[config.mk]
export PLATFORM = ihp-sg13g2
export DESIGN_NAME = counter
export DESIGN_NICKNAME = d
export VERILOG_FILES = /design/src/rtl/counter.sv
export SDC_FILE = /design/constraint.sdc
export NUM_CORES = 1
export LEC_CHECK = 0
export BUFFER_PORTS_ARGS = -buffer_cell sg13g2_buf_2
export CORE_AREA = 18 18 81 84
export DETAILED_ROUTE_END_ITERATION = 10
export DIE_AREA = 0 0 99 102
export SYNTH_ARGS = -nofsm -noshare
export SYNTH_HDL_FRONTEND = slang
export SYNTH_SLANG_ARGS = --single-unit
export TNS_END_PERCENT = 30
[constraint.sdc]
create_clock -name clock_i -period 1.89 [get_ports clock_i]
set_clock_uncertainty 0.2 [all_clocks]
set_input_delay 0.567 -clock clock_i [delete_from_list [all_inputs] [get_ports clock_i]]
set_output_delay 0.567 -clock clock_i [all_outputs]
set_load 0.02 [all_outputs]
[src/rtl/counter.sv]
// Up-counter from 0 to MAX_COUNTER_VALUE with enable. finished_o is high while the count sits at the maximum.
// Optional COUNTER_AUTO_RELOAD_EN: an enabled edge at the maximum wraps the count to 0 instead of saturating.
`timescale 1ns/1ps

module counter #(
    parameter int MAX_COUNTER_VALUE = 10
) (
    input  logic                                   clock_i,
    input  logic                                   reset_i,
    input  logic                                   enable_i,
    output logic                                   finished_o,
    output logic [$clog2(MAX_COUNTER_VALUE+1)-1:0] counter_val_o
);

    localparam int W = $clog2(MAX_COUNTER_VALUE + 1);
    localparam logic [W-1:0] MAX_VAL = W'(MAX_COUNTER_VALUE);

    logic [W-1:0] count;

    always_ff @(posedge clock_i or posedge reset_i) begin
        if (reset_i) begin
            count <= '0;
        end else if (enable_i) begin
            if (count != MAX_VAL) begin
                count <= count + 1'b1;
            end
`ifdef COUNTER_AUTO_RELOAD_EN
            else begin
                count <= '0;
            end
`endif
        end
    end

    // Decoded from the register only, so it rises together with the terminal count.
    assign finished_o    = (count == MAX_VAL);
    assign counter_val_o = count;

endmodule

## After elaboration in Yosys (flattened, before gate mapping)

Cells that the tools add are included.

| word-level totals | value |
|---|---|
| register bits | 4 |
| bits of input ports | 3 |

| operators by class | value |
|---|---|
| $add $sub $neg | 1 |
| eq/ne operators | 2 |
| reduce and logical (&&, ||, !) cells | 1 |

Operator list:

| cell | number |
|---|---|
| $add A4 B1 Y4 const B | 1 |
| $eq A4 B4 Y1 const B | 1 |
| $ne A4 B4 Y1 const B | 1 |
| $reduce_and A2 Y1 | 1 |

## Logic depth before layout (Yosys ltp)

Gate-level depths: netlist of the first run.

| depth | value |
|---|---|
| word-level depth | 2 |
| depth in mapped cells | 2 |
| depth with buffers taken out | 2 |

## Worst setup path before layout of the first run

OpenSTA, ideal clock, no wires.

| timing | value |
|---|---|
| path type | reg2out |
| start point | register count[1], in the netlist counter_val_o[1] |
| end point | output finished_o |
| data arrival time | 546 ps |
| required time | 1123 ps |
| setup slack | 577 ps |
| stages on the path, launching flop included | 3 |
| buffers on the path | 0 |
| cells stage by stage | dfrbpq_1 > nand3b_1 > nor2_1 |

| on the way | value |
|---|---|
| longest elaborated chain between the ends | 1 |

RTL lines:

| item | line | text |
|---|---|---|
| start: declaration | 18 | `logic [W-1:0] count;` |
| start signal: assignment | 25 | `count <= count + 1'b1;` |
| $eq A4 B4 Y1 | 36 | `assign finished_o = (count == MAX_VAL);` |
| end: declaration | 11 | `output logic finished_o,` |

No other way between the ends.

## Worst setup path after layout of the first run

Same ends and word-level chain as after synthesis.

==> flow_summary.rst, run 1 <==
.. list-table::
   :header-rows: 1

   * - Metric
     - Value
   * - Outcome
     - finished, final reports clean
   * - H-tree levels
     - 1
   * - Net count reported at finish
     - 31
   * - CP endpoint kind
     - primary output
   * - Total GRT Usage
     - 0.00980
   * - Vias
     - 141
   * - Worst slew margin relative to its limit
     - 0.954
   * - Routed Metal4 length
     - 3 um
   * - Max-fanout violation count
     - 0
   * - X dimension of the die
     - 99 um
   * - Worst Setup Start Kind
     - flip-flop
   * - Achievable frequency
     - ~690 MHz
   * - Sum of internal, switching and leakage power
     - 0.357 mW
   * - Maximum vdd drop
     - ~0.37 mV
   * - Number of iterations in the first detailed-routing pass
     - 2
   * - Worst slack on hold paths
     - 0.0939 ns
   * - Vias in the first global route
     - 148
   * - CTS tree
     - built
   * - Worst setup slack for register-to-register paths
     - 1.10 ns
   * - Classification of the worst-slack hold path
     - reg2reg
   * - Pin slew with the least headroom to its limit
     - 0.115 ns
   * - Cells after synthesis
     - 16
   * - Wirelength per Cell
     - 24.5 um
   * - Worst endpoint required time
     - about 1.1 ns
   * - Total Die Area
     - 0.0101 sq mm
   * - Number of cells upsized or downsized after cts
     - 0
   * - Count of port buffers added during placement
     - 7
   * - Post-Route Setup TNS
     - 0 ns
   * - Filler cells
     - between 300 and 400
   * - Ports placed on the boundary
     - 8
   * - Length of routed wiring on Metal2
     - 276 um
   * - Unrepaired setup endpoints after global routing
     - false
   * - Synthesis-stage register bit count
     - 4
   * - Shortest period the worst path allows
     - 1.44 ns
   * - Final Non-Filler Cells
     - 26
   * - Maximum clock insertion buffer count
     - 2
   * - Later-pin clock latency in the skew report
     - 0.14 ns
   * - Number of remaining DRC errors
     - 0
   * - Maximum number of pins on one net before global-route repair
     - 8
   * - Chip height
     - 102 um
   * - TritonCTS Sinks
     - 4
   * - Core area
     - 0.00401 sq mm
   * - Row count
     - 17
   * - Post-detailed-route via-to-cell ratio
     - approximately 5.4
   * - P&R area growth vs syn
     - 28.1%
   * - Count of unique library cells instantiated by Yosys
     - 10
   * - Setup Fix Bufs, Post-CTS
     - 0
   * - Initial antenna violation count
     - 0
   * - Num CTS Buffers
     - 3
   * - Worst-path clk slew
     - about 0.03 ns
   * - GR Overflow Total
     - 0
   * - Static Leak
     - between 200 and 250 nW
   * - Cell total after placement
     - 23
   * - Endpoints failing hold
     - 0
   * - Violation count after the first detailed-routing iteration
     - 11
   * - Synth Net Count
     - 19
   * - Crit Path Class
     - reg2out
   * - Proportion of layout cells with a drive suffix above 1
     - 0.385
   * - Num tapcells
     - 0
   * - Number of max-slew violations in the final report
     - 0
   * - Count of hold-fix buffers inserted at cts
     - 0
   * - Combined area of the multi-input logic cells
     - 122 sq um
   * - Top library cells by usage in the layout, fill and taps aside
     - 10 x sg13g2_buf_2, 4 x sg13g2_dfrbpq_1, 3 x sg13g2_xnor2_1
   * - Initial standard-cell utilization of the core
     - 0.0805
   * - Mean cell area of the mapped netlist
     - 20.2 sq um
   * - Number of flip-flops under the largest register name
     - 4
   * - Clk Tree Root Cell
     - sg13g2_buf_2
   * - Synthesis warning total
     - 1
   * - Number of diodes
     - 0
   * - Final critical-path share of the clock period
     - 0.764
   * - Total routed wirelength
     - 638 um
   * - Final antenna-violating net count
     - 0
   * - Maximum capacitance violations
     - 0
   * - Setup violators final
     - 0
   * - Cell Area, Synth
     - approximately 320 sq um
   * - Most common library cell in the layout ignoring fill and taps
     - sg13g2_buf_2
   * - Sequential-to-total area share from yosys stat
     - 0.607
   * - Arrival time reported for the critical path endpoint
     - ~0.68 ns
   * - Weighted congestion reported at the end of routability-driven placement
     - 0.439
   * - First-pass GRT wire length
     - around 940 um
   * - Critical path fanouts, max
     - 5
   * - Power density over cell area
     - between 800 and 900 mW/mm^2
   * - WL Metal3
     - ~360 um
   * - Register area
     - 196 sq um
   * - Placed wire-length estimate
     - 515 um
-- cell type report --
type | instances | area share
Clock buffer | 3 | 0.0658
Sequential cell | 4 | 0.474
Multi-Input combinational cell | 11 | 0.294
Inverter | 1 | 0.0132
Timing Repair Buffer | 7 | 0.154
-- synthesized netlist by cell type --
master / instances / share of area
sg13g2_xnor2_1: 3 / 0.13
sg13g2_nand3_1: 1 / 0.028
sg13g2_nand4_1: 1 / 0.034
sg13g2_a21o_1: 1 / 0.039
sg13g2_inv_1: 1 / 0.017
sg13g2_nor2_1: 1 / 0.022
sg13g2_nor2b_1: 2 / 0.056
sg13g2_dfrbpq_1: 4 / 0.61
sg13g2_nand2_1: 1 / 0.022
sg13g2_nand3b_1: 1 / 0.039
-- kinds of logic (layout without fill, tap and decap cells) --
logic type             Yosys count  count (layout)  share of synthesized area
AO/OA/AOI/OAI                    1               1                     0.0393
XOR/XNOR                         3               3                      0.135
flip-flops                       4               4                      0.607
AND/OR/NAND/NOR                  7               7                      0.202
buffers and inverters            1              11                     0.0169
-- per-stage QoR --
stage	worst slack [ns]	util	cell area, sq um
2_1_floorplan	0.577	-	323
3_3_place_gp	0.584	0.0964	386
3_5_place_dp	0.592	0.0964	386
4_1_cts	0.431	0.103	414
5_1_grt	0.375	0.103	414
6_report	0.447	0.103	414
-- per-layer routing --
layer / up-vias / global-route usage / part of all wire
Metal1: 77 / - / -
Metal2: 62 / 0.0212 / 0.43
Metal3: 2 / 0.0182 / 0.56
Metal4: 0 / 0 / 0.0047
Metal5: - / 0 / 0
-- report_power, final --
group,switching (mW),total [mW],internal (mW)
clock network,0.0221,0.0533,0.0309
logic,0.0518,0.103,0.0513
registers,0.0289,0.201,0.172
-- final timing paths --
check,startpoint,endpoint,cells past startpoint
hold / removal,counter_val_o[3],counter_val_o[3],1
setup / recovery,counter_val_o[1],finished_o,3
hold reg to reg,counter_val_o[3],counter_val_o[3],1
max in group asynchronous,reset_i,counter_val_o[3],2
min in group asynchronous,reset_i,counter_val_o[1],2
setup reg to reg,counter_val_o[0],counter_val_o[3],2
-- critical path, stage by stage, from the launching register on --
cell,delay [ns]
sg13g2_dfrbpq_1,0.22
sg13g2_nand3b_1,0.13
sg13g2_nor2_1,0.07
sg13g2_buf_2,0.11
Note: power is estimated with default switching activity, not from simulation.
==> run 2, diff against run 1 <==
--- a/config.mk
+++ b/config.mk
@@ -5,6 +5,7 @@
 export SDC_FILE = /design/constraint.sdc
 export NUM_CORES = 1
 export LEC_CHECK = 0
+export ABC_AREA = 1
 export BUFFER_PORTS_ARGS = -buffer_cell sg13g2_buf_2
 export CORE_AREA = 18 18 81 84
 export DETAILED_ROUTE_END_ITERATION = 10
==> constraint.sdc (replaced) <==
create_clock -name clock_i -period 1.25 [get_ports clock_i]
set_clock_uncertainty 0.2 [all_clocks]
set_input_delay 0.375 -clock clock_i [delete_from_list [all_inputs] [get_ports clock_i]]
set_output_delay 0.375 -clock clock_i [all_outputs]
set_load 0.02 [all_outputs]
==> run 2 against run 1 <==
Against the previous run: worst hold slack better by 0.010 ns; clock power is 47% higher; global-route usage rose by 0.30 points; clock-buffer cell count stayed put; via count up 42%; final cell count grew 58%; critical path type unchanged; largest cell class unchanged; final area grew 31%; register-to-register slack worse by 0.75 ns; core utilization up 3.2 points.
==> flow_summary.rst, run 2 <==
.. list-table::
   :header-rows: 1

   * - Metric
     - Value
   * - Outcome
     - finished, final reports clean
   * - Biggest area consumer among synthesized cells
     - sg13g2_dfrbpq_1
   * - Synthesis-stage register bit count
     - 4
   * - CTS tree
     - built
   * - Total Die Area
     - slightly above 0.01 sq mm
   * - CP endpoint kind
     - primary output
   * - Sum of internal, switching and leakage power
     - between 0.5 and 0.6 mW
   * - Highest routed metal layer
     - Metal3
   * - Initial standard-cell utilization of the core
     - 0.0955
   * - Final critical-path share of the clock period
     - 0.959
   * - Sequential-to-total area share from yosys stat
     - 0.512
   * - Most common library cell in the layout ignoring fill and taps
     - sg13g2_buf_2
   * - Number of iterations in the first detailed-routing pass
     - 3
   * - Endpoints failing hold
     - 0
   * - Post-Route Setup TNS
     - 0 ns
   * - Peak per-stage delay on the critical path
     - 0.20 ns
   * - Later-pin clock latency in the skew report
     - 0.14 ns
   * - Placement-stage worst setup slack
     - between 0.1 and 0.15 ns
   * - Count of hold-fix buffers inserted at cts
     - 0
   * - Setup violators final
     - 0
   * - H-tree levels
     - 1
   * - Worst endpoint required time
     - 0.68 ns
   * - Area contributors post-synth
     - sg13g2_dfrbpq_1 51%, sg13g2_nand2_1 9.5%, sg13g2_nand2_2 8.5%
   * - Unrepaired setup endpoints after global routing
     - false
   * - Pin slew with the least headroom to its limit
     - 0.131 ns
   * - Vias
     - 200
   * - Num CTS Buffers
     - 3
   * - Final worst-path setup slack
     - 0.0511 ns
   * - Shortest period the worst path allows
     - 1.20 ns
   * - Total GRT Usage
     - 0.0128
   * - X dimension of the die
     - 99 um
   * - Routed Metal4 length
     - 0 um
   * - Worst slack on hold paths
     - 0.104 ns
   * - Hold path depth
     - 2
   * - Commonest cells in the synthesized netlist
     - 5 x sg13g2_inv_1, 5 x sg13g2_nand2_1, 4 x sg13g2_dfrbpq_1, 3 x sg13g2_nand2_2
   * - Power density over cell area
     - ~1100 mW/mm^2
   * - Num tapcells
     - 0
   * - Final antenna-violating net count
     - 0
   * - Reg2reg path depth
     - 5
   * - Post-route cell area
     - about 540 sq um
   * - First-pass GRT wire length
     - 1190 um
   * - Initial antenna violation count
     - 0
   * - Vias in the first global route
     - 171
   * - GR Overflow Total
     - 0
   * - WL Metal3
     - 196 um
   * - Weighted congestion reported at the end of routability-driven placement
     - 0.439
   * - Chip height
     - just over 100 um
   * - Worst slew margin relative to its limit
     - 0.948
   * - Crit Path Class
     - reg2out
   * - Core area
     - 0.00401 sq mm
   * - Ports placed on the boundary
     - 8
   * - Area after DPL
     - approximately 450 sq um
   * - Proportion of layout cells with a drive suffix above 1
     - 0.537
   * - Number of max-slew violations in the final report
     - 0
   * - Cells after synthesis
     - 26
   * - Clk Tree Root Cell
     - sg13g2_buf_2
   * - Length of routed wiring on Metal2
     - 639 um
   * - Placed wire-length estimate
     - 619 um
   * - Static Leak
     - 218 nW
   * - Cell type with the highest occurrence count on the critical path
     - sg13g2_inv_2
   * - Achievable frequency
     - 834 MHz
   * - Count of port buffers added during placement
     - 7
   * - Worst Setup Start Kind
     - flip-flop
   * - Violation count after the first detailed-routing iteration
     - 2
   * - Number of remaining DRC errors
     - 0
   * - Worst-path clk slew
     - 0.03 ns
   * - Count of unique library cells instantiated by Yosys
     - 11
   * - Most frequently used flop master after synthesis
     - sg13g2_dfrbpq_1
   * - Critical path fanouts, max
     - 3
   * - Row count
     - 17
   * - Critical path, cell by cell
     - inv_2 > nor2_2 > nand2_2 > inv_2 > buf_8
   * - Net count reported at finish
     - 46
   * - Number of diodes
     - 0
   * - Highest-delay cell along the critical path
     - sg13g2_dfrbpq_2
   * - Arrival time reported for the critical path endpoint
     - 0.62 ns
   * - Area fraction of the dominant cell type after synthesis
     - 0.512
   * - Synthesis warning total
     - 1
   * - Total routed wirelength
     - 836 um
   * - TritonCTS Sinks
     - 4
   * - Maximum capacitance violations
     - 0
   * - Wirelength per Cell
     - 20.4 um
   * - Max-fanout violation count
     - 0
   * - P&R area growth vs syn
     - 41.2%
   * - Maximum clock insertion buffer count
     - 2
   * - Maximum vdd drop
     - 2.37 mV
   * - Classification of the worst-slack hold path
     - reg2reg
   * - Filler cells
     - ~310
   * - Post-detailed-route via-to-cell ratio
     - 4.88
   * - Mean cell area of the mapped netlist
     - roughly 15 sq um
   * - Maximum number of pins on one net before global-route repair
     - 7
   * - Top library cells by usage in the layout, fill and taps aside
     - 9 x sg13g2_buf_2, 5 x sg13g2_buf_1, 4 x sg13g2_nand2_2, 4 x sg13g2_nand2_1
   * - Number of flip-flops under the largest register name
     - 4
   * - Synth Net Count
     - 29
   * - Cell Area, Synth
     - 383 sq um
run 2: cell families after synthesis:
logic type | Yosys count | synth area share
and+or+nand+nor | 14 | 0.332
buffers and inverters | 5 | 0.0711
DFF | 4 | 0.512
AOI/OAI and AO/OA | 2 | 0.0474
xor gates and xnor gates | 1 | 0.0379
run 2: area by class of cell:
type	count	area (sq um)	area share
flip-flops and latches	4	201	0.372
multi-input cells	17	167	0.309
repair buffers	12	114	0.211
inverters	5	30.8	0.0570
clock buffers	3	27.2	0.0503
run 2: critical path, delay by kind of cell (launching register included):
family	cells	cell delay, ns
flops	1	0.20
simple gates	2	0.14
buf+inv	3	0.15
run 2: per-layer routing:
| metal | GRT usage | vias to the layer above |
|---|---|---|
| Metal5 | 0 | - |
| Metal4 | 0 | 0 |
| Metal3 | 0.0100 | 0 |
| Metal2 | 0.0451 | 89 |
| Metal1 | - | 111 |
run 2: final timing paths:
| check | from | endpoint | slack (ns) |
|---|---|---|---|
| max | counter_val_o[3] | finished_o | 0.05 |
| max in group asynchronous | reset_i | counter_val_o[0] | 0.51 |
| min | counter_val_o[3] | counter_val_o[3] | 0.10 |
| max reg2reg | counter_val_o[1] | counter_val_o[3] | 0.35 |
| min in group asynchronous | reset_i | counter_val_o[2] | 0.32 |
| min reg2reg | counter_val_o[3] | counter_val_o[3] | 0.10 |
run 2: report_power, final:
| part | internal [mW] | total [mW] | switching [mW] |
|---|---|---|---|
| Sequential | 0.259 | 0.301 | 0.0421 |
| Combinational | 0.106 | 0.219 | 0.113 |
| Clock | 0.0467 | 0.0786 | 0.0316 |
| Total | 0.412 | 0.599 | 0.187 |
run 2: per-stage QoR:
step	std cells	utilization
after floorplan	26	-
after global placement	33	0.111
after detailed placement	33	0.111
after CTS	37	0.121
after global routing	41	0.135
final	41	0.135
run 2: repair_timing:
item	4_1_cts	5_1_grt
endpoints found under the setup margin	1	1
setup buffers	1	4
gates resized for setup	3	5
pin swaps	1	2
==> run 3, diff against run 2 <==
--- a/config.mk
+++ b/config.mk
@@ -7,9 +7,9 @@
 export LEC_CHECK = 0
 export ABC_AREA = 1
 export BUFFER_PORTS_ARGS = -buffer_cell sg13g2_buf_2
-export CORE_AREA = 18 18 81 84
+export CORE_AREA = 20 20 83 86
 export DETAILED_ROUTE_END_ITERATION = 10
-export DIE_AREA = 0 0 99 102
+export DIE_AREA = 0 0 103 106
 export SYNTH_ARGS = -nofsm -noshare
 export SYNTH_HDL_FRONTEND = slang
 export SYNTH_SLANG_ARGS = --single-unit
==> run 3 against run 2 <==
Against the previous run: maximum frequency rose by 1.0%; sequential power shrank 2%; power shrank 3.1%; critical path depth is 1 lower; register-to-register slack better by 0.05 ns; combinational power decreased by 4%; wire length is 6.7% lower; non-clock buffer count is 1 lower; die area increased by 8.1%; critical path type unchanged; largest power group unchanged; highest routed layer unchanged.
==> flow_summary.rst, run 3 (synthesis results as in run 2) <==
.. list-table::
   :header-rows: 1

   * - Metric
     - Value
   * - H-tree levels
     - 1
   * - Hold path depth
     - 2
   * - Worst Setup Start Kind
     - flip-flop
   * - Routed Metal4 length
     - 0 um
   * - Maximum number of pins on one net before global-route repair
     - 7
   * - Outcome
     - finished, final reports clean
   * - Number of iterations in the first detailed-routing pass
     - 2
   * - Final critical-path share of the clock period
     - 0.949
   * - Number of diodes
     - 0
   * - Num tapcells
     - 0
   * - Register area
     - roughly 200 sq um
   * - Clk Tree Root Cell
     - sg13g2_buf_2
   * - Later-pin clock latency in the skew report
     - 0.13 ns
   * - Cell total after placement
     - 33
   * - Critical path, cell by cell
     - nor2b_2 > nand2_2 > inv_2 > buf_8
   * - X dimension of the die
     - 103 um
   * - Crit Path Class
     - reg2out
   * - P&R area growth vs syn
     - 38.9%
   * - Endpoints failing hold
     - 0
   * - Power density over cell area
     - about 1100 mW/mm^2
   * - Maximum clock insertion buffer count
     - 2
   * - Violation count after the first detailed-routing iteration
     - 2
   * - Pin slew with the least headroom to its limit
     - 0.122 ns
   * - Highest-delay cell along the critical path
     - sg13g2_dfrbpq_1
   * - Static Leak
     - 204 nW
   * - Top library cells by usage in the layout, fill and taps aside
     - 9 x sg13g2_buf_2, 4 x sg13g2_nand2_2, 4 x sg13g2_nand2_1, 4 x sg13g2_buf_1, 3 x sg13g2_inv_1
   * - Crit path depth
     - 4
   * - Count of port buffers added during placement
     - 7
   * - Worst endpoint required time
     - a little under 0.7 ns
   * - Endpoint of the most critical register-to-register path
     - counter_val_o[3]
   * - Maximum vdd drop
     - 2.32 mV
   * - Vias
     - around 190
   * - Post-Route Setup TNS
     - 0 ns
   * - Total GRT Usage
     - 0.0115
   * - Post-detailed-route via-to-cell ratio
     - ~4.7
   * - CP endpoint kind
     - primary output
   * - Initial antenna violation count
     - 0
   * - Max-fanout violation count
     - 0
   * - Proportion of layout cells with a drive suffix above 1
     - 0.525
   * - First element of the critical path
     - counter_val_o[0]
   * - Vias in the first global route
     - approximately 190
   * - Num CTS Buffers
     - 3
   * - Arrival time reported for the critical path endpoint
     - 0.61 ns
   * - Initial standard-cell utilization of the core
     - 0.101
   * - Final Non-Filler Cells
     - 40
   * - CTS tree
     - built
   * - Delay-heaviest family, CP
     - flip-flops
   * - Peak per-stage delay on the critical path
     - 0.22 ns
   * - Wirelength per Cell
     - 19.5 um
   * - Total routed wirelength
     - 780 um
   * - Ports placed on the boundary
     - 8
   * - Filler cells
     - 285
   * - Timing endpoint of the critical path
     - finished_o
   * - Reg2reg start
     - counter_val_o[1]
   * - Length of routed wiring on Metal2
     - 535 um
   * - Worst slew margin relative to its limit
     - 0.951
   * - Shortest period the worst path allows
     - roughly 1.2 ns
   * - Classification of the worst-slack hold path
     - reg2reg
   * - Setup violators final
     - 0
   * - Number of remaining DRC errors
     - 0
   * - WL Metal3
     - 244 um
   * - Chip height
     - 106 um
   * - Row count
     - 16
   * - Combined area of the multi-input logic cells
     - 167 sq um
   * - Final antenna-violating net count
     - 0
   * - Achievable frequency
     - 843 MHz
   * - Worst-path clk slew
     - approximately 0.030 ns
   * - Number of max-slew violations in the final report
     - 0
   * - Core area
     - approximately 0.0038 sq mm
   * - Net count reported at finish
     - 45
   * - Reg2reg path depth
     - 5
   * - TritonCTS Sinks
     - 4
   * - GR Overflow Total
     - 0
   * - First-pass GRT wire length
     - 1180 um
   * - Count of hold-fix buffers inserted at cts
     - 0
   * - Number of buffers and inverters on the critical path
     - 2
   * - Most common library cell in the layout ignoring fill and taps
     - sg13g2_buf_2
   * - Number of flip-flops under the largest register name
     - 4
   * - Weighted congestion reported at the end of routability-driven placement
     - 0.469
   * - Unrepaired setup endpoints after global routing
     - false
   * - Worst setup slack for register-to-register paths
     - around 0.40 ns
   * - Critical path fanouts, max
     - 6
   * - Total Die Area
     - 0.0109 sq mm
   * - Maximum capacitance violations
     - 0
-- run 3: worst min-delay path, cell delays in order (launching register included) --
cell and delay (ns):
sg13g2_dfrbpq_2 0.19, sg13g2_nand2_2 0.04, sg13g2_nand2_1 0.03
-- run 3: metal layers --
layer,global-route usage,vias up,share of wire
Metal5,0,-,0
Metal4,0,0,0
Metal3,0.0151,0,0.31
Metal2,0.0336,79,0.69
Metal1,-,108,-
-- run 3: how the worst min path moves through the flow --
stage                     slack [ns]        startpoint          endpoint
after floorplan                 0.13  counter_val_o[3]  counter_val_o[3]
after global placement          0.09  counter_val_o[3]  counter_val_o[3]
after detailed placement        0.09  counter_val_o[3]  counter_val_o[3]
after CTS                        0.1  counter_val_o[3]  counter_val_o[3]
after global routing            0.13  counter_val_o[3]  counter_val_o[3]
final                            0.1  counter_val_o[3]  counter_val_o[3]
-- run 3: layout make-up --
cell class | instances | area share
Sequential cell | 4 | 0.375
Multi-Input combinational cell | 17 | 0.314
Timing Repair Buffer | 11 | 0.201
Inverter | 5 | 0.0580
Clock buffer | 3 | 0.0512
-- run 3: power by group --
| part | internal [mW] | switching, mW | total (mW) |
|---|---|---|---|
| sequential | 0.256 | 0.0395 | 0.295 |
| combinational | 0.101 | 0.109 | 0.210 |
| clock | 0.0467 | 0.0282 | 0.0751 |
| total | 0.403 | 0.177 | 0.580 |
-- run 3: per-stage QoR --
step / hold WS (ns) / setup slack [ns] / cell area [sq um] / total power, mW / utilization
after floorplan: 0.134 / 0.129 / 383 / 0.395 / -
after global placement: 0.0936 / 0.133 / 446 / 0.464 / 0.118
after detailed placement: 0.0948 / 0.121 / 446 / 0.469 / 0.118
after CTS: 0.0958 / 0.0123 / 488 / 0.558 / 0.129
after global routing: 0.126 / 0.00878 / 532 / 0.620 / 0.141
final: 0.0982 / 0.0633 / 532 / 0.580 / 0.141
-- run 3: what timing repair did --
item	CTS	global route
pin swaps	1	0
setup buffers	1	3
setup endpoints to repair	1	1
gates resized for setup	3	4
